`config.mk`:
```
export PLATFORM = ihp-sg13g2
export DESIGN_NAME = seq_shift_gen
export DESIGN_NICKNAME = d
export VERILOG_FILES = /design/src/rtl/seq_gen_pkg.sv /design/src/rtl/seq_prescaler.sv /design/src/rtl/seq_shift_gen.sv
export SDC_FILE = /design/constraint.sdc
export NUM_CORES = 1
export LEC_CHECK = 0
export BUFFER_PORTS_ARGS = -buffer_cell sg13g2_buf_2
export CAP_MARGIN = 25
export CORE_MARGIN = 30
export CORE_UTILIZATION = 40
export CTS_CLUSTER_SIZE = 7
export DETAILED_ROUTE_END_ITERATION = 8
export RECOVER_POWER = 50
export SYNTH_ARGS = -nofsm -noshare
export SYNTH_HDL_FRONTEND = slang
export SYNTH_HIERARCHICAL = 1
export SYNTH_SLANG_ARGS = --single-unit
```
`constraint.sdc`:
```
create_clock -name clk -period 1.7 [get_ports clk]
set_input_delay 0.425 -clock clk [delete_from_list [all_inputs] [get_ports clk]]
set_output_delay 0.425 -clock clk [all_outputs]
set_load 0.02 [all_outputs]
```
`src/rtl/seq_gen_pkg.sv`:
```
// Shared types and constants for the shift-sequence generator.
//   mode_e  : sequence family selected at start
//   state_e : control FSM states
//   DEFAULT_TAPS : maximal-length Galois tap mask for an 8-bit register
package seq_gen_pkg;

    typedef enum logic [1:0] {
        MODE_JOHNSON = 2'd0,
        MODE_RING    = 2'd1,
        MODE_LFSR    = 2'd2
    } mode_e;

    typedef enum logic [1:0] {
        ST_IDLE    = 2'd0,
        ST_RUN     = 2'd1,
        ST_ONESHOT = 2'd2
    } state_e;

    localparam logic [7:0] DEFAULT_TAPS = 8'hB8;

endpackage : seq_gen_pkg

```
`src/rtl/seq_prescaler.sv`:
```
// Step-rate prescaler: asserts tick once every div+1 enabled cycles.
//   clk, rst_n : clock, asynchronous active-low reset
//   clear      : synchronous counter clear (start of a run)
//   en         : count enable (generator busy and globally enabled)
//   div        : divide value, sampled live
//   tick       : combinational step qualifier, en & (cnt == div)
module seq_prescaler #(
    parameter int unsigned DIV_W = 8
) (
    input  logic             clk,
    input  logic             rst_n,
    input  logic             clear,
    input  logic             en,
    input  logic [DIV_W-1:0] div,
    output logic             tick
);

    localparam logic [DIV_W-1:0] CNT_ONE = {{(DIV_W-1){1'b0}}, 1'b1};

    logic [DIV_W-1:0] cnt_q;
    logic [DIV_W-1:0] cnt_d;

    // Tick when the count reaches div; a count above a newly lowered div
    // simply runs on and wraps through zero before it can match again.
    always_comb begin
        tick  = en & (cnt_q == div);
        cnt_d = cnt_q;
        if (clear) begin
            cnt_d = {DIV_W{1'b0}};
        end else if (en) begin
            if (tick) begin
                cnt_d = {DIV_W{1'b0}};
            end else begin
                cnt_d = cnt_q + CNT_ONE;
            end
        end else begin
            cnt_d = cnt_q;
        end
    end

    // Counter register.
    always_ff @(posedge clk or negedge rst_n) begin
        if (!rst_n) begin
            cnt_q <= {DIV_W{1'b0}};
        end else begin
            cnt_q <= cnt_d;
        end
    end

endmodule : seq_prescaler

```
`src/rtl/seq_shift_gen.sv`:
```
// Parametrised Johnson / ring / Galois-LFSR sequence generator with
// prescaler, direction control, parallel load and one-shot operation.
//   clk, rst_n  : clock, asynchronous active-low reset
//   ena         : global enable; low freezes every piece of state
//   mode, dir   : sequence family and shift direction, latched at start
//   div         : step every div+1 enabled cycles (live)
//   start/oneshot/stop : run control
//   load, load_data    : parallel load, honoured only while idle
//   seq_out     : sequence register
//   tick        : combinational step qualifier
//   wrap, done  : registered pulses (return to origin, end of one-shot)
//   busy        : generator not idle
module seq_shift_gen
    import seq_gen_pkg::*;
#(
    parameter int unsigned     WIDTH     = 8,
    parameter int unsigned     DIV_W     = 8,
    parameter logic [WIDTH-1:0] LFSR_TAPS = WIDTH'(DEFAULT_TAPS)
) (
    input  logic             clk,
    input  logic             rst_n,
    input  logic             ena,
    input  logic [1:0]       mode,
    input  logic             dir,
    input  logic [DIV_W-1:0] div,
    input  logic             start,
    input  logic             oneshot,
    input  logic             stop,
    input  logic             load,
    input  logic [WIDTH-1:0] load_data,
    output logic [WIDTH-1:0] seq_out,
    output logic             tick,
    output logic             wrap,
    output logic             busy,
    output logic             done
);

    state_e           state_q, state_d;
    logic [WIDTH-1:0] seq_q, seq_d;
    logic [WIDTH-1:0] origin_q, origin_d;
    logic [1:0]       mode_q, mode_d;
    logic             dir_q, dir_d;
    logic             wrap_q, wrap_d;
    logic             done_q, done_d;
    logic             busy_q, busy_d;
    logic             presc_clear;
    logic             presc_en;
    logic             tick_s;
    logic [WIDTH-1:0] step_val;

    // One step of the selected sequence. The reserved mode code falls into
    // the Johnson branch; LFSR ignores dir.
    function automatic logic [WIDTH-1:0] next_seq(
        input logic [WIDTH-1:0] q,
        input logic [1:0]       m,
        input logic             d
    );
        logic [WIDTH-1:0] r;
        case (m)
            MODE_RING: begin
                if (d) begin
                    r = {q[0], q[WIDTH-1:1]};
                end else begin
                    r = {q[WIDTH-2:0], q[WIDTH-1]};
                end
            end
            MODE_LFSR: begin
                r = (q >> 1) ^ (q[0] ? LFSR_TAPS : {WIDTH{1'b0}});
            end
            default: begin
                if (d) begin
                    r = {~q[0], q[WIDTH-1:1]};
                end else begin
                    r = {q[WIDTH-2:0], ~q[WIDTH-1]};
                end
            end
        endcase
        return r;
    endfunction

    assign presc_en = busy_q & ena;

    seq_prescaler #(
        .DIV_W (DIV_W)
    ) u_prescaler (
        .clk   (clk),
        .rst_n (rst_n),
        .clear (presc_clear),
        .en    (presc_en),
        .div   (div),
        .tick  (tick_s)
    );

    // Control FSM and datapath next-state; stop always beats start and tick.
    always_comb begin
        state_d     = state_q;
        seq_d       = seq_q;
        origin_d    = origin_q;
        mode_d      = mode_q;
        dir_d       = dir_q;
        wrap_d      = 1'b0;
        done_d      = 1'b0;
        presc_clear = 1'b0;
        step_val    = next_seq(seq_q, mode_q, dir_q);

        if (ena) begin
            case (state_q)
                ST_IDLE: begin
                    if (load) begin
                        seq_d = load_data;
                    end else begin
                        seq_d = seq_q;
                    end
                    if (start && !stop) begin
                        state_d     = oneshot ? ST_ONESHOT : ST_RUN;
                        mode_d      = mode;
                        dir_d       = dir;
                        origin_d    = load ? load_data : seq_q;
                        presc_clear = 1'b1;
                    end else begin
                        state_d = ST_IDLE;
                    end
                end
                ST_RUN, ST_ONESHOT: begin
                    if (stop) begin
                        state_d = ST_IDLE;
                    end else if (tick_s) begin
                        seq_d = step_val;
                        if (step_val == origin_q) begin
                            wrap_d = 1'b1;
                            if (state_q == ST_ONESHOT) begin
                                state_d = ST_IDLE;
                                done_d  = 1'b1;
                            end else begin
                                state_d = state_q;
                            end
                        end else begin
                            wrap_d = 1'b0;
                        end
                    end else begin
                        state_d = state_q;
                    end
                end
                default: begin
                    state_d = ST_IDLE;
                end
            endcase
        end else begin
            state_d = state_q;
        end

        busy_d = (state_d != ST_IDLE);
    end

    // State, datapath and registered pulse outputs.
    always_ff @(posedge clk or negedge rst_n) begin
        if (!rst_n) begin
            state_q  <= ST_IDLE;
            seq_q    <= {WIDTH{1'b0}};
            origin_q <= {WIDTH{1'b0}};
            mode_q   <= 2'd0;
            dir_q    <= 1'b0;
            wrap_q   <= 1'b0;
            done_q   <= 1'b0;
            busy_q   <= 1'b0;
        end else begin
            state_q  <= state_d;
            seq_q    <= seq_d;
            origin_q <= origin_d;
            mode_q   <= mode_d;
            dir_q    <= dir_d;
            wrap_q   <= wrap_d;
            done_q   <= done_d;
            busy_q   <= busy_d;
        end
    end

    assign seq_out = seq_q;
    assign tick    = tick_s;
    assign wrap    = wrap_q;
    assign done    = done_q;
    assign busy    = busy_q;

endmodule : seq_shift_gen

```
`ihp-sg13g2_excerpts/config.mk`:
```
# Some lines of ihp-sg13g2/config.mk
# A value set with ?= is a default, which the design's own settings replace.
export DONT_USE_CELLS += \
sg13g2_lgcp_1 \
sg13g2_sighold \
sg13g2_slgcp_1 \
sg13g2_dfrbp_2
export IO_PLACER_V ?= Metal2
export IO_PLACER_H ?= Metal3
export CORE_MARGIN ?= 17.5
export PLACE_DENSITY ?= 0.65
export MIN_ROUTING_LAYER    ?= Metal2
export MAX_ROUTING_LAYER    ?= Metal5
```
`ihp-sg13g2_excerpts/tech.lef`:
```
# Some lines of ihp-sg13g2/lef/sg13g2_tech.lef
LAYER Metal1
  TYPE ROUTING ;
  DIRECTION HORIZONTAL ;
  PITCH 0.42 ;
  WIDTH 0.16 ;
END Metal1
LAYER Metal2
  TYPE ROUTING ;
  DIRECTION VERTICAL ;
  PITCH 0.48 ;
  WIDTH 0.20 ;
END Metal2
LAYER Metal3
  TYPE ROUTING ;
  DIRECTION HORIZONTAL ;
  PITCH 0.42 ;
  WIDTH 0.20 ;
END Metal3
LAYER Metal4
  TYPE ROUTING ;
  DIRECTION VERTICAL ;
  PITCH 0.48 ;
  WIDTH 0.20 ;
END Metal4
LAYER Metal5
  TYPE ROUTING ;
  DIRECTION HORIZONTAL ;
  PITCH 0.42 ;
  WIDTH 0.20 ;
END Metal5
# Some lines of ihp-sg13g2/lef/sg13g2_stdcell.lef
SITE CoreSite
  CLASS CORE ;
  SIZE 0.48 BY 3.78 ;
END CoreSite
```
`ihp-sg13g2_excerpts/setRC.tcl`:
```
# Some lines of ihp-sg13g2/setRC.tcl
# kohm/um and pF/um, for estimates until the routed wires are extracted.
set_layer_rc -layer Metal2 -resistance 2.53519E-03 -capacitance 1.69121E-04
set_layer_rc -layer Metal3 -resistance 1.54329E-03 -capacitance 1.82832E-04
set_layer_rc -layer Metal4 -resistance 6.31424E-04 -capacitance 1.66454E-04
set_layer_rc -layer Metal5 -resistance 6.84051E-04 -capacitance 8.57431E-05
set_wire_rc -signal -resistance 2.07259E-03 -capacitance 1.73072E-04
set_wire_rc -clock -resistance 2.48603E-03 -capacitance 1.44812E-04
```
`ihp-sg13g2_excerpts/cells.lib`:
```
/* An excerpt, not the whole library; the values are those that the flow read. It holds, for a
   selection of cell families, the type with the most instances after synthesis (run 1). It also
   covers part of the worst setup path after synthesis (run 1). Some of that path's arcs have their
   delay table, with only the index points near the path's slews and loads. Where several tables fit
   an arc's edges, the slowest sets its delay; tables that set no delay on this path are left out.
   The other tables are samples, cut to their first index points. Other cells, attributes and tables
   are omitted. */
/* ihp-sg13g2/lib/sg13g2_stdcell_typ_1p20V_25C.lib */
library (sg13g2_stdcell_typ_1p20V_25C) {
  delay_model : table_lookup;
  capacitive_load_unit (1,pf);
  leakage_power_unit : "1pW";
  time_unit : "1ns";
  voltage_unit : "1V";
  nom_temperature : 25;
  nom_voltage : 1.2;
  operating_conditions (sg13g2_stdcell_typ_1p20V_25C) {
    process : 1;
    temperature : 25;
    voltage : 1.2;
  }
  lu_table_template (TIMING_DELAY_7x7ds1) {
    variable_1 : input_net_transition;
    variable_2 : total_output_net_capacitance;
  }
  power_lut_template (passive_POWER_7x1ds1) {
    variable_1 : input_transition_time;
  }
  cell (sg13g2_a21oi_1) {
    area : 9.072;
    cell_leakage_power : 114.477;
    pin (Y) {
      direction : "output";
      function : "!((A1*A2)+B1)";
      max_capacitance : 0.3;
    }
    pin (A1) {
      direction : "input";
      capacitance : 0.00301392;
    }
    pin (A2) {
      direction : "input";
      capacitance : 0.00304949;
    }
    pin (B1) {
      direction : "input";
      capacitance : 0.00287829;
    }
  }
  cell (sg13g2_buf_1) {
    area : 7.2576;
    pin (X) {
      direction : "output";
      function : "A";
      max_capacitance : 0.3;
      timing () {
        related_pin : "A";
        timing_sense : positive_unate;
        timing_type : combinational;
        cell_fall (TIMING_DELAY_7x7ds1) {
          index_1 ("0.0186, 0.0966, 0.174");
          index_2 ("0.001, 0.0234");
          values ( \
            "0.0526983, 0.107891", \
            "0.0854813, 0.142136", \
            "0.105421, 0.163464" \
          );
        }
      }
    }
    pin (A) {
      direction : "input";
      capacitance : 0.00226339;
    }
  }
  cell (sg13g2_dfrbpq_1) {
    area : 48.9888;
    cell_leakage_power : 510.516;
    pin (Q) {
      direction : "output";
      function : "IQ";
      max_capacitance : 0.3;
    }
    pin (CLK) {
      direction : "input";
      capacitance : 0.00276968;
      internal_power () {
        rise_power (passive_POWER_7x1ds1) {
          index_1 ("0.0186, 0.0966");
          values ( \
            "0.0110468, 0.0106605" \
          );
        }
      }
    }
    pin (D) {
      direction : "input";
      capacitance : 0.00141962;
    }
    pin (RESET_B) {
      direction : "input";
      capacitance : 0.00508666;
    }
    ff (IQ,IQN) {
      clear : "RESET_B'";
      clocked_on : "CLK";
      next_state : "D";
    }
  }
  cell (sg13g2_nand2_1) {
    area : 7.2576;
    cell_leakage_power : 81.2456;
    pin (Y) {
      direction : "output";
      function : "!(A*B)";
      max_capacitance : 0.3;
      timing () {
        related_pin : "B";
        timing_sense : negative_unate;
        timing_type : combinational;
        cell_rise (TIMING_DELAY_7x7ds1) {
          index_1 ("0.0186, 0.0966, 0.174");
          index_2 ("0.001, 0.0234");
          values ( \
            "0.0264791, 0.090237", \
            "0.0522366, 0.133473", \
            "0.0659379, 0.1681" \
          );
        }
      }
    }
    pin (A) {
      direction : "input";
      capacitance : 0.00288593;
    }
    pin (B) {
      direction : "input";
      capacitance : 0.00297812;
    }
  }
  cell (sg13g2_nor4_2) {
    area : 21.7728;
    pin (Y) {
      direction : "output";
      function : "!(A+B+C+D)";
      max_capacitance : 0.6;
      timing () {
        related_pin : "A";
        timing_sense : negative_unate;
        timing_type : combinational;
        cell_rise (TIMING_DELAY_7x7ds1) {
          index_1 ("0.0186, 0.0966, 0.174");
          index_2 ("0.001, 0.0468, 0.078");
          values ( \
            "0.111204, 0.386114, 0.570494", \
            "0.13666, 0.41212, 0.597162", \
            "0.153314, 0.431654, 0.616906" \
          );
        }
      }
    }
    pin (A) {
      direction : "input";
      capacitance : 0.00575888;
    }
    pin (B) {
      direction : "input";
      capacitance : 0.00571716;
    }
    pin (C) {
      direction : "input";
      capacitance : 0.00567206;
    }
    pin (D) {
      direction : "input";
      capacitance : 0.00553397;
    }
  }
  cell (sg13g2_o21ai_1) {
    area : 9.072;
    cell_leakage_power : 126.64;
    pin (Y) {
      direction : "output";
      function : "!((A1+A2)*B1)";
      max_capacitance : 0.3;
      timing () {
        related_pin : "B1";
        timing_sense : negative_unate;
        timing_type : combinational;
        when : "(!A1 * A2)";
        cell_fall (TIMING_DELAY_7x7ds1) {
          index_1 ("0.0186, 0.0966, 0.174");
          index_2 ("0.001, 0.0234");
          values ( \
            "0.0305325, 0.125421", \
            "0.0513187, 0.164905", \
            "0.0623565, 0.198658" \
          );
        }
      }
    }
    pin (A1) {
      direction : "input";
      capacitance : 0.00337155;
    }
    pin (A2) {
      direction : "input";
      capacitance : 0.0033406;
    }
    pin (B1) {
      direction : "input";
      capacitance : 0.00320963;
    }
  }
}
```
; ---- Word level (Yosys, flattened, before mapping)
; Cells that the tools add are included.
[word_totals]
register_bits = 32
input_bits = 26
word_cells = 65
[op_classes]
add_sub_neg = 1
eq_ne = 8
mux = 33
bitwise_logic = 5
reduce_logical = 9
[op_table]
columns = op, n
row1 = $mux W8, 9
row2 = $pmux W8 S2, 2
row3 = $eq A8 B8 Y1, 2
row4 = $mux W1, 14
row5 = $mux W2, 7
row6 = $add A8 B1 Y8 const B, 1
row7 = $xor A7 B8 Y8, 1
row8 = $reduce_bool A2 Y1, 3
row9 = $eq A2 B1 Y1 const B, 2
row10 = $eq A2 B2 Y1 const B, 2
row11 = $ne A2 B2 Y1 const B, 2
row12 = $pmux W2 S2, 1
row13 = $reduce_and A4 Y1, 1
row14 = $reduce_and A3 Y1, 1
row15 = $and A1 B1 Y1, 2
row16 = $logic_not A2 Y1, 1
row17 = $not A1 Y1, 2
row18 = $reduce_or A2 Y1, 1
row19 = $logic_and A1 B1 Y1, 1
row20 = $logic_not A1 Y1, 1

; ---- Longest topological paths before layout
; Gate-level depths: netlist (run 1).
[logic_depth]
ltp_word = 10
mapped_depth = 11

; ---- Modules after synthesis
; Netlist (run 1), hierarchy kept.
[by_module_without_submodules]
columns = mod, instances, cells_each, area_per_inst_um2, seq_area_each_um2
row1 = seq_shift_gen, 1, 199, 2877.3, 1175.7
row2 = seq_prescaler, 1, 54, 899.9, 391.9

; ---- Worst setup path after synthesis (run 1)
; No wires, ideal clock.
[synth_path]
kind = input to register
startpoint = input port ena
endpoint = register seq_q[5] (netlist: seq_out[5])
t_arrival_ps = 1637
required_ps = 1577
setup_slack_ps = -60
path_stages = 11
path_buffers = 2
path_cell_list = and2_1 > inv_1 > nor4_2 > nand2b_1 > a21oi_1 > o21ai_1 > buf_2 > or2_1 > buf_1 > nand2_1 > o21ai_1
[synth_between]
elab_chain_cells = 4
[synth_lines]
columns = item, line
row1 = start: declaration, seq_shift_gen.sv:22  ; input logic ena,
row2 = $and A1 B1 Y1, seq_shift_gen.sv:81  ; assign presc_en = busy_q & ena;
row3 = $and A1 B1 Y1, seq_prescaler.sv:26  ; tick = en & (cnt_q == div);
row4 = named net tick, seq_shift_gen.sv:32  ; output logic tick,
row5 = $ne A2 B2 Y1 (no source line), -
row6 = $reduce_and A4 Y1 (no source line), -
row7 = end signal: assignment, seq_shift_gen.sv:159  ; seq_q <= {WIDTH{1'b0}};
row8 = end signal: assignment, seq_shift_gen.sv:168  ; seq_q <= seq_d;
row9 = end: declaration, seq_shift_gen.sv:39  ; logic [WIDTH-1:0] seq_q, seq_d;
; The timed path passes the listed nets, and every way through them passes these cells.
; A chain may end at the register's enable or synchronous reset.

; ---- Worst setup path in the final report (run 1)
[layout_path]
startpoint = register u_prescaler.cnt_q[0]
endpoint = output port tick
[layout_between]
elab_chain_cells = 2
[layout_lines]
columns = item, line
row1 = start: declaration, seq_prescaler.sv:20  ; logic [DIV_W-1:0] cnt_q;
row2 = start signal: assignment, seq_prescaler.sv:44  ; cnt_q <= {DIV_W{1'b0}};
row3 = start signal: assignment, seq_prescaler.sv:46  ; cnt_q <= cnt_d;
row4 = $eq A8 B8 Y1, seq_prescaler.sv:26
row5 = $and A1 B1 Y1, seq_prescaler.sv:26
row6 = end: declaration, seq_shift_gen.sv:32
; Every way passes these cells.

; ---- The excerpt's cells in the synthesized netlist (run 1)
[synth_cells_by_type]
columns = lib_cell, n, area_um2
row1 = dfrbpq_1, 32, 1567.6
row2 = nand2_1, 30, 217.7
row3 = o21ai_1, 27, 244.9
row4 = a21oi_1, 21, 190.5
row5 = buf_1, 8, 58.1
row6 = nor4_2, 2, 43.5
row7 = other types (27), 133, 1454.8
row8 = all cells, 253, 3777.2

; ---- Worst setup path after synthesis (run 1), arc by arc
; No wires, ideal clock.
[synth_launch]
kind = input to register
port_arrival_ns = 0.4250
[synth_arcs]
columns = lib_cell, pins, edges, input_transition_ns, load_cap_pF, arc_delay_ns
row1 = and2_1, A to X, rise to rise, 0.0000, 0.0117, 0.0914
row2 = inv_1, A to Y, rise to fall, 0.0613, 0.0172, 0.0789
row3 = nor4_2, A to Y, fall to rise, 0.0650, 0.0377, 0.3471
row4 = nand2b_1, B to Y, rise to fall, 0.3716, 0.0030, 0.1120
row5 = a21oi_1, A2 to Y, fall to rise, 0.0732, 0.0035, 0.0895
row6 = o21ai_1, A1 to Y, rise to fall, 0.0681, 0.0026, 0.0705
row7 = buf_2, A to X, fall to fall, 0.0407, 0.0278, 0.1075
row8 = or2_1, A to X, fall to fall, 0.0549, 0.0022, 0.1100
row9 = buf_1, A to X, fall to fall, 0.0264, 0.0232, 0.1107
row10 = nand2_1, B to Y, fall to rise, 0.0792, 0.0033, 0.0544
row11 = o21ai_1, B1 to Y, rise to fall, 0.0458, 0.0014, 0.0397
[synth_path_end]
t_arrival_ns = 1.6367
required_ns = 1.5770
setup_slack_ns = -0.0598

==> results of run 1 <==
-- flip-flops by register name, summed over array words and instances (netlist names) --
name / count
origin_q: 8
seq_out: 8
u_prescaler/cnt_q: 8
mode_q: 2
state_q: 2
busy: 1
dir_q: 1
done: 1
wrap: 1
-- logic make-up after synthesis --
logic type             synth area share (%)
multiplexers                           3.46
AO/OA/AOI/OAI                          15.2
AND/OR/NAND/NOR                        24.1
flip-flops                             41.5
XOR/XNOR                               9.99
buffers and inverters                  5.76
-- power groups by stage --
stage / Combinational (W) / Clock [W] / Sequential [W]
final: 0.00106 / 0.000373 / 0.00156
after global routing: 0.00117 / 0.000412 / 0.00159
after CTS: 0.00106 / 0.000384 / 0.00156
after detailed placement: 0.00105 / 0 / 0.00157
after global placement: 0.00104 / 0 / 0.00157
after floorplan: 0.000783 / 0 / 0.00154
-- synthesized netlist by cell type --
library cell  count
nor2b_1           7
dfrbpq_1         32
xor2_1            9
or2_1             3
mux2_1            5
or4_2             1
or3_1             1
nor2_1           18
nor4_2            2
nand3_1           6
buf_1             8
a22oi_1           9
buf_4             1
nand2_1          30
and3_1            3
inv_1            13
xnor2_1          17
nor2b_2           1
o21ai_1          27
a21o_1            2
mux2_2            2
buf_8             2
and2_1            5
nor4_1            2
buf_2             3
nand2b_1          9
nor3_1            3
or4_1             2
or2_2             1
nand4_1           6
a21oi_1          21
nand3b_1          1
a221oi_1          1
-- worst paths after layout --
| kind | startpoint | to | slack [ps] | cells past startpoint |
|---|---|---|---|---|
| setup / recovery | u_prescaler/cnt_q[0] | tick | 120 | 5 |
| hold / removal | origin_q[5] | origin_q[5] | 290 | 2 |
| setup reg to reg | u_prescaler/cnt_q[0] | seq_out[0] | 180 | 10 |
| max in group asynchronous | rst_n | seq_out[5] | 870 | 2 |
| min in group asynchronous | rst_n | origin_q[7] | 520 | 1 |
| hold reg to reg | origin_q[5] | origin_q[5] | 290 | 2 |
-- layout make-up --
| cell class | count | area [µm²] |
|---|---|---|
| Multi-Input combinational cell | 194 | 1990 |
| Inverter | 13 | 72.6 |
| Fill cell | 565 | 4860 |
| Sequential cell | 32 | 1570 |
| Timing Repair Buffer | 60 | 495 |
| Clock buffer | 9 | 131 |
-- metrics by stage --
step / setup WS (ps) / total power (W) / util, % / hold slack (ps) / std cells
2_1_floorplan: -30.9 / 0.00232 / - / 272 / 253
3_3_place_gp: 54.4 / 0.00261 / 45.3 / 281 / 298
3_5_place_dp: 17.5 / 0.00263 / 45.3 / 286 / 298
4_1_cts: 31.3 / 0.00301 / 46.7 / 296 / 307
5_1_grt: 7.01 / 0.00317 / 46.7 / 312 / 308
6_report: 125 / 0.00299 / 46.7 / 293 / 308
-- metal layers --
metal	track usage [%]	share of wire (%)	vias to the layer above
Metal1	-	-	1002
Metal2	10.8	53	858
Metal5	0	0	-
Metal4	0	0.99	0
Metal3	7.43	46	23
-- repair_timing --
action	CTS	global route
setup buffers	0	1
setup endpoints to repair	0	1
hold endpoints to repair	0	0
resized for setup	0	1
-- worst min-delay path: stages, from the launching register on --
cell,delay [ps]
dfrbpq_1,190
nand2_1,40
o21ai_1,40
==> flow_metrics.py, run 1 <==
metrics = {
    "run_status": {
        "status": "finished, final reports clean",
    },
    "synth": {
        "yosys_warnings": 4,
        "ys_top_cells_by_area": "dfrbpq_1 42%, xnor2_1 6.5%, o21ai_1 6.5%",
        "syn_area_mm2": 0.00378,
        "synth-seq-cells": 32,
        "ys_types": 33,
        "syn_area_per_cell_um2": 14.9,
        "yosysTopAreaCell": "dfrbpq_1",
        "syn_nets": 279,
        "synth_top_area_share_pct": 41.5,
        "synth_cells": 253,
        "ys_seq_area_share_pct": 41.5,
    },
    "routing": {
        "antenna_left": 0,
        "drt_pass1_iterations": 4,
        "dr_wl_metal3_mm": 3.61,
        "totalWireLength_mm": 7.84,
        "routed-wl-metal4_um": 78,
        "num_vias": 1883,
        "drt-wirelength-per-cell_um": 25.5,
        "drt-metal2-wl_mm": 4.16,
        "drt_iter0_drc": 123,
        "viasPerCell": 6.11,
        "drc": 0,
    },
    "setup_path": {
        "start_kind": "flop",
        "crit_type": "flop to primary output",
        "cp_slowest_stage_delay_ps": 240,
        "crit_family": "simple AND/OR/NAND/NOR gates",
        "cp.arrival_ps": 1150,
        "crit_top_cell": "buf_2",
        "crit_fanout": 5,
        "crit_buf_inv": 2,
        "path_cells": "xnor2_1 -> nand4_1 -> nor4_2 -> buf_2 -> buf_2",
        "slowest_stage": "dfrbpq_1",
        "cp.required_ps": 1270,
        "end_kind": "primary output",
    },
    "die": {
        "coreArea_mm2": 0.00912,
        "ioPinCount": 38,
        "rows": 25,
        "die_y_um": 157,
        "start_util_pct": 41.4,
        "n_tap_cell": 0,
        "dieArea_mm2": 0.0247,
        "dieWidth_um": 157,
    },
    "clock_network": {
        "cts.htree.levels": 3,
        "clk-insertion-delay-late_ps": 230,
        "path_clk_slew_ps": 40,
        "cts_buffers": 9,
        "clockBufferDepth": 2,
        "clockRootBuffer": "buf_4",
        "cts_tree": "done",
        "cts_sinks": 32,
        "hold_buffers": 0,
    },
    "power": {
        "clock_power_share_pct": 12.5,
        "power_frac_comb_pct": 35.3,
        "p_int_w": 0.00204,
        "switching_share_pct": 31.9,
        "seq_power_share_pct": 52.2,
        "p_switching_w": 0.000954,
        "irDropWorstVdd_mv": 4.27,
        "cellPowerDensity_mw_per_mm2": 702,
        "p_leak_nw": 318,
    },
    "final_layout": {
        "layout_commonest_cell": "buf_2",
        "area_delta_synth_final_pct": 12.7,
        "final_nets": 336,
        "fin_area_mm2": 0.00426,
        "diodes": 0,
        "drive_above_1_share_pct": 16.2,
        "final_cell_mix": "33 x buf_2, 32 x dfrbpq_1, 30 x nand2_1, 27 x o21ai_1, 27 x buf_1",
    },
    "timing": {
        "slew_headroom_pct": 87.1,
        "hold_viol": 0,
        "fmax_ghz": 0.635,
        "fanout_violations": 0,
        "period_needed_ps": 1580,
        "drv_slew": 0,
        "fin_crit_sh_pct": 92.7,
        "final.setup.tns_ps": 0,
        "setup_violations": 0,
        "finalClockSkew_ps": 7.35,
        "rsz0062_at_grt": "false",
        "tightest_slew_ps": 323,
    },
    "grt": {
        "grt_max_degree": 9,
        "grt.total_usage_pct": 4.46,
        "grt_overflow": 0,
        "first_global_vias": 1911,
        "grt_pass1_wl_mm": 12.0,
        "antenna_found_initial": 0,
    },
    "job": {
        "maxCapViolCount": 0,
    },
    "placed_design": {
        "place_area_mm2": 0.00413,
        "port_buffers": 37,
        "dp_hpwl_mm": 6.19,
        "gp_congestion": 0.519,
    },
    "hold_path": {
        "hold_class": "flop to flop",
    },
}
Power figures use the tool's default switching activity.
==> run 2: changes to the inputs <==
Settings changed: CORE_UTILIZATION 40 to 38.
==> run 2 against run 1 <==
  * Die area is 3.2% higher
  * Combinational power hardly changed
  * Core utilization is 2.7 points lower
  * Cell count is 0.97% higher
  * Clock power hardly changed
  * Setup slack better by 3.5 ps
  * Clock-buffer cell count stayed put
  * Hold slack better by 2.8 ps
  * First-iteration DRC count is 4.1% higher
  * Clock skew is 0.63 ps higher
  * Global-route usage is 0.16 points lower
  * Maximum frequency is 0.22% higher
  * Largest cell class unchanged
  * Largest power group unchanged
==> flow_metrics.py, run 2 (synthesis results as in run 1) <==
metrics = {
    "hold_path": {
        "min_from": "origin_q[7]",
        "hold_class": "flop to flop",
    },
    "clock_network": {
        "cts_tree": "done",
        "clockBufferDepth": 2,
        "cts_resized": 0,
        "cts.htree.levels": 3,
        "hold_buffers": 0,
        "path_clk_slew_ps": 40,
        "clockRootBuffer": "buf_4",
        "clk-insertion-delay-late_ps": 230,
        "cts_sinks": 32,
        "cts_buffers": 9,
    },
    "grt": {
        "grt_max_degree": 9,
        "grt.total_usage_pct": 4.30,
        "grt_pass1_wl_mm": 12.2,
        "grt_overflow": 0,
        "first_global_vias": 1927,
        "antenna_found_initial": 0,
    },
    "routing": {
        "antenna_left": 0,
        "num_vias": 1881,
        "drt_pass1_iterations": 4,
        "totalWireLength_mm": 7.92,
        "viasPerCell": 6.05,
        "drt_iter0_drc": 128,
        "drt-wirelength-per-cell_um": 25.5,
        "drc": 0,
    },
    "power": {
        "switching_share_pct": 31.5,
        "design_power_total_w": 0.00300,
        "irDropWorstVdd_mv": 10.7,
        "power_frac_comb_pct": 35.5,
        "clock_power_share_pct": 12.5,
        "seq_power_share_pct": 52.0,
        "p_leak_nw": 359,
        "cellPowerDensity_mw_per_mm2": 698,
        "p_switching_w": 0.000944,
        "p_int_w": 0.00205,
    },
    "die": {
        "coreArea_mm2": 0.00977,
        "ioPinCount": 38,
        "rows": 26,
        "n_tap_cell": 0,
        "dieWidth_um": 160,
        "start_util_pct": 38.7,
        "die_y_um": 160,
        "dieArea_mm2": 0.0255,
    },
    "placed_design": {
        "port_buffers": 37,
        "gp_congestion": 0.534,
        "dp_cells": 301,
        "dp_hpwl_mm": 6.38,
        "dp_slack_ps": 17.3,
    },
    "setup_path": {
        "crit_fanout": 5,
        "end_kind": "primary output",
        "start_kind": "flop",
        "cp-startpoint": "u_prescaler/cnt_q[0]",
        "r2r-start": "u_prescaler/cnt_q[0]",
        "crit_type": "flop to primary output",
        "cp.arrival_ps": 1150,
        "cp.required_ps": 1270,
    },
    "timing": {
        "drv_slew": 0,
        "fanout_violations": 0,
        "setup_slack_ps": 128,
        "tightest_slew_ps": 338,
        "setup_violations": 0,
        "fmax_ghz": 0.636,
        "fin_crit_sh_pct": 92.5,
        "fin_hold_ws_ps": 295,
        "period_needed_ps": 1570,
        "hold_viol": 0,
        "rsz0062_at_grt": "false",
        "finalClockSkew_ps": 7.98,
        "slew_headroom_pct": 86.5,
    },
    "final_layout": {
        "fin_cells": 311,
        "diodes": 0,
        "multi_input_area_mm2": 0.00199,
        "fillers": 617,
        "regArea_mm2": 0.00157,
        "area_delta_synth_final_pct": 13.7,
        "final_nets": 339,
        "drive_above_1_share_pct": 16.1,
        "final_cell_mix": "32 x dfrbpq_1, 32 x buf_2, 30 x nand2_1, 30 x buf_1, 27 x o21ai_1",
    },
    "job": {
        "maxCapViolCount": 0,
    },
    "run_status": {
        "status": "finished, final reports clean",
    },
}
-- run 2: timing repair --
| action | CTS | global route |
|---|---|---|
| setup buffers | 0 | 1 |
| endpoints found under the setup margin | 0 | 1 |
| endpoints found under the hold margin | 0 | 0 |
-- run 2: per-layer routing --
layer / wire length, µm / share of wire, % / vias up / global-route usage [%]
Metal4: 188 / 2.4 / 0 / 0.122
Metal5: 0 / 0 / - / 0
Metal2: 4060 / 51 / 835 / 10.1
Metal1: - / - / 1010 / -
Metal3: 3670 / 46 / 36 / 7.31
-- run 2: worst paths after layout --
kind / end / slack, ps / cells after the start
max: tick / 130 / 5
min: origin_q[7] / 300 / 2
max reg2reg: seq_out[7] / 210 / 10
min reg2reg: origin_q[7] / 300 / 2
max in group asynchronous: mode_q[0] / 900 / 2
min in group asynchronous: origin_q[7] / 500 / 1
-- run 2: per-stage QoR --
step           TNS (ps)  util [%]  cell area [µm²]
2_1_floorplan      -211         -             3800
6_report              0      44.0             4290
5_1_grt               0      44.0             4290
3_5_place_dp          0      42.7             4170
3_3_place_gp          0      42.7             4170
4_1_cts               0      44.0             4300
-- run 2: worst max-delay path: stages (launching register included) --
cell	delay, ps
dfrbpq_1	230
xnor2_1	110
nand4_1	150
nor4_2	160
buf_1	140
buf_2	130
-- run 2: power groups by stage --
stage,clock (W),combinational [W],sequential [W]
floorplan,0,0.000783,0.00154
global placement,0,0.00104,0.00157
detailed placement,0,0.00106,0.00158
CTS,0.000384,0.00107,0.00157
global route,0.000411,0.00118,0.00159
finish,0.000374,0.00106,0.00156
-- run 2: layout make-up --
class	instances	share of cell area, %
Multi-Input combinational cell	194	46.4
Sequential cell	32	36.5
Clock buffer	9	3.04
Inverter	13	1.69
Timing Repair Buffer	63	12.4
==> run 3: changes to the inputs <==
Settings changed: ABC_AREA set to 1, GPL_ROUTABILITY_DRIVEN set to 0.
==> run 3 against run 2 <==
  * Via count increased by 9.4%
  * First-iteration DRC count shrank 8.6%
  * Synthesized area stayed put
  * Sequential share of layout area down 0.12 points
  * Critical endpoint unchanged
  * Clock-buffer cell count is the same
  * Critical path type is now input port to primary output
==> flow_metrics.py, run 3 <==
metrics = {
    "run_status": {
        "status": "finished, final reports clean",
    },
    "clock_network": {
        "cts_buffers": 9,
        "clockRootBuffer": "buf_4",
        "path_clk_slew_ps": 40,
        "cts.htree.levels": 3,
        "cts_sinks": 32,
        "clockBufferDepth": 2,
        "hold_buffers": 0,
        "clk-insertion-delay-late_ps": 220,
        "cts_tree": "done",
        "cts_setup_buffers": 0,
        "cts_resized": 0,
    },
    "final_layout": {
        "diodes": 0,
        "final_nets": 384,
        "regArea_mm2": 0.00157,
        "area_delta_synth_final_pct": 14.1,
        "final_cell_mix": "71 x nand2_1, 38 x inv_1, 32 x dfrbpq_1, 30 x nor2_1, 30 x buf_2",
        "layout_commonest_cell": "nand2_1",
        "multi_input_area_mm2": 0.00190,
        "fillers": 636,
        "drive_above_1_share_pct": 15.7,
    },
    "timing": {
        "setup_violations": 0,
        "rsz0062_at_grt": "false",
        "slew_headroom_pct": 90.1,
        "drv_slew": 0,
        "final.setup.tns_ps": 0,
        "tightest_slew_ps": 248,
        "finalClockSkew_ps": 5.24,
        "hold_viol": 0,
        "fanout_violations": 0,
        "fin_hold_ws_ps": 296,
        "period_needed_ps": 1540,
        "fmax_ghz": 0.647,
        "fin_crit_sh_pct": 90.9,
    },
    "synth": {
        "yosysTopAreaCell": "dfrbpq_1",
        "ys_seq_area_share_pct": 41.5,
        "yosys_warnings": 4,
        "syn_area_per_cell_um2": 12.7,
        "synth_cells": 297,
        "syn_nets": 323,
        "synth_top_area_share_pct": 41.5,
        "yosys-top-cells-count": "71 x nand2_1, 38 x inv_1, 32 x dfrbpq_1",
        "ys_types": 24,
        "syn_area_mm2": 0.00378,
        "synth-seq-cells": 32,
        "synth_ff_type": "dfrbpq_1",
        "yosysMostFrequentCell": "nand2_1",
        "ys_top_cells_by_area": "dfrbpq_1 42%, nand2_1 14%, o21ai_1 7.0%",
    },
    "routing": {
        "num_vias": 2058,
        "drt-wirelength-per-cell_um": 22.9,
        "totalWireLength_mm": 8.15,
        "drc": 0,
        "antenna_left": 0,
        "dr_wl_metal3_mm": 3.55,
        "routed-wl-metal4_um": 170,
        "drt_pass1_iterations": 6,
        "drt_iter0_drc": 117,
        "viasPerCell": 5.78,
        "drt-metal2-wl_mm": 4.42,
    },
    "hold_path": {
        "hold_class": "flop to flop",
        "min_path_cells": 2,
        "min_from": "origin_q[4]",
        "holdPathEnd": "origin_q[4]",
    },
    "setup_path": {
        "cp.required_ps": 1270,
        "ff2ff_path_depth": 13,
        "end_kind": "primary output",
        "crit_top_cell": "inv_1",
        "crit_family": "buffers and inverters",
        "crit_type": "input port to primary output",
        "path_cells": "buf_1 -> nand2_1 -> inv_1 -> inv_1 -> a21oi_1 -> nand2_1 -> nor2_1 -> nand3_1 -> inv_1 -> buf_2",
        "regToRegEndpoint": "seq_out[2]",
        "cp_slowest_stage_delay_ps": 120,
        "slowest_stage": "buf_2",
        "cp.arrival_ps": 1120,
        "start_kind": "input port",
        "crit_buf_inv": 5,
        "r2r-start": "busy",
        "crit_fanout": 4,
        "reg2reg_slack_ps": 380,
    },
    "placed_design": {
        "dp_hpwl_mm": 6.65,
        "port_buffers": 37,
    },
    "grt": {
        "grt_pass1_wl_mm": 12.8,
        "first_global_vias": 2098,
        "antenna_found_initial": 0,
        "grt_max_degree": 9,
        "grt_overflow": 0,
        "grt.total_usage_pct": 4.42,
    },
    "die": {
        "coreArea_mm2": 0.00977,
        "ioPinCount": 38,
        "rows": 26,
        "n_tap_cell": 0,
        "start_util_pct": 38.7,
        "dieArea_mm2": 0.0255,
        "dieWidth_um": 160,
        "die_y_um": 160,
    },
    "power": {
        "cellPowerDensity_mw_per_mm2": 631,
        "p_leak_nw": 352,
        "irDropWorstVdd_mv": 5.41,
    },
    "job": {
        "maxCapViolCount": 0,
    },
}
[run 3: logic make-up after synthesis]
group / Yosys count / share of synthesized area [%]
xor gates and xnor gates: 9 / 3.46
AOI/OAI and AO/OA: 54 / 13.5
muxes: 1 / 0.480
and+or+nand+nor: 152 / 33.0
DFF: 32 / 41.5
buffers and inverters: 49 / 8.12
[run 3: how the worst max path moves through the flow]
stage	from	endpoint	slack (ps)	depth (start not counted)
after detailed placement	ena	seq_out[2]	90	14
after CTS	ena	tick	180	10
after global placement	ena	busy	140	16
after floorplan	ena	seq_out[4]	40	14
final	ena	tick	160	10
after global routing	ena	tick	70	10
[run 3: final cells by class]
| class | instances | area share, % |
|---|---|---|
| Multi-Input combinational cell | 216 | 44.2 |
| Sequential cell | 32 | 36.4 |
| Timing Repair Buffer | 56 | 10.7 |
| Inverter | 43 | 5.73 |
| Clock buffer | 9 | 3.03 |
[run 3: worst min-delay path: cells and delay by family (launching register included)]
family	cells	cell delay, ps
flops	1	180
simple gates	1	40
compound gates	1	40
[run 3: through the flow]
step	cells	utilization [%]	power (W)	instance area (µm²)	worst slack, ps
4_1_cts	356	44.3	0.00274	4320	183
6_report	356	44.1	0.00272	4310	155
3_3_place_gp	347	42.9	0.00235	4190	140
3_5_place_dp	347	42.9	0.00236	4190	88.4
5_1_grt	356	44.1	0.00290	4310	71.6
2_1_floorplan	297	-	0.00207	3780	36.0
[run 3: per-layer routing]
layer | part of all wire [%] | track usage (%) | vias to the layer above
Metal1 | - | - | 1104
Metal2 | 54 | 11.2 | 915
Metal3 | 44 | 6.92 | 39
Metal4 | 2.1 | 0 | 0
Metal5 | 0 | 0 | -
[run 3: where the power goes]
group	switching, W	internal, W
Combinational	0.000593	0.000331
Clock	0.000181	0.000193
Sequential	0.000120	0.00130
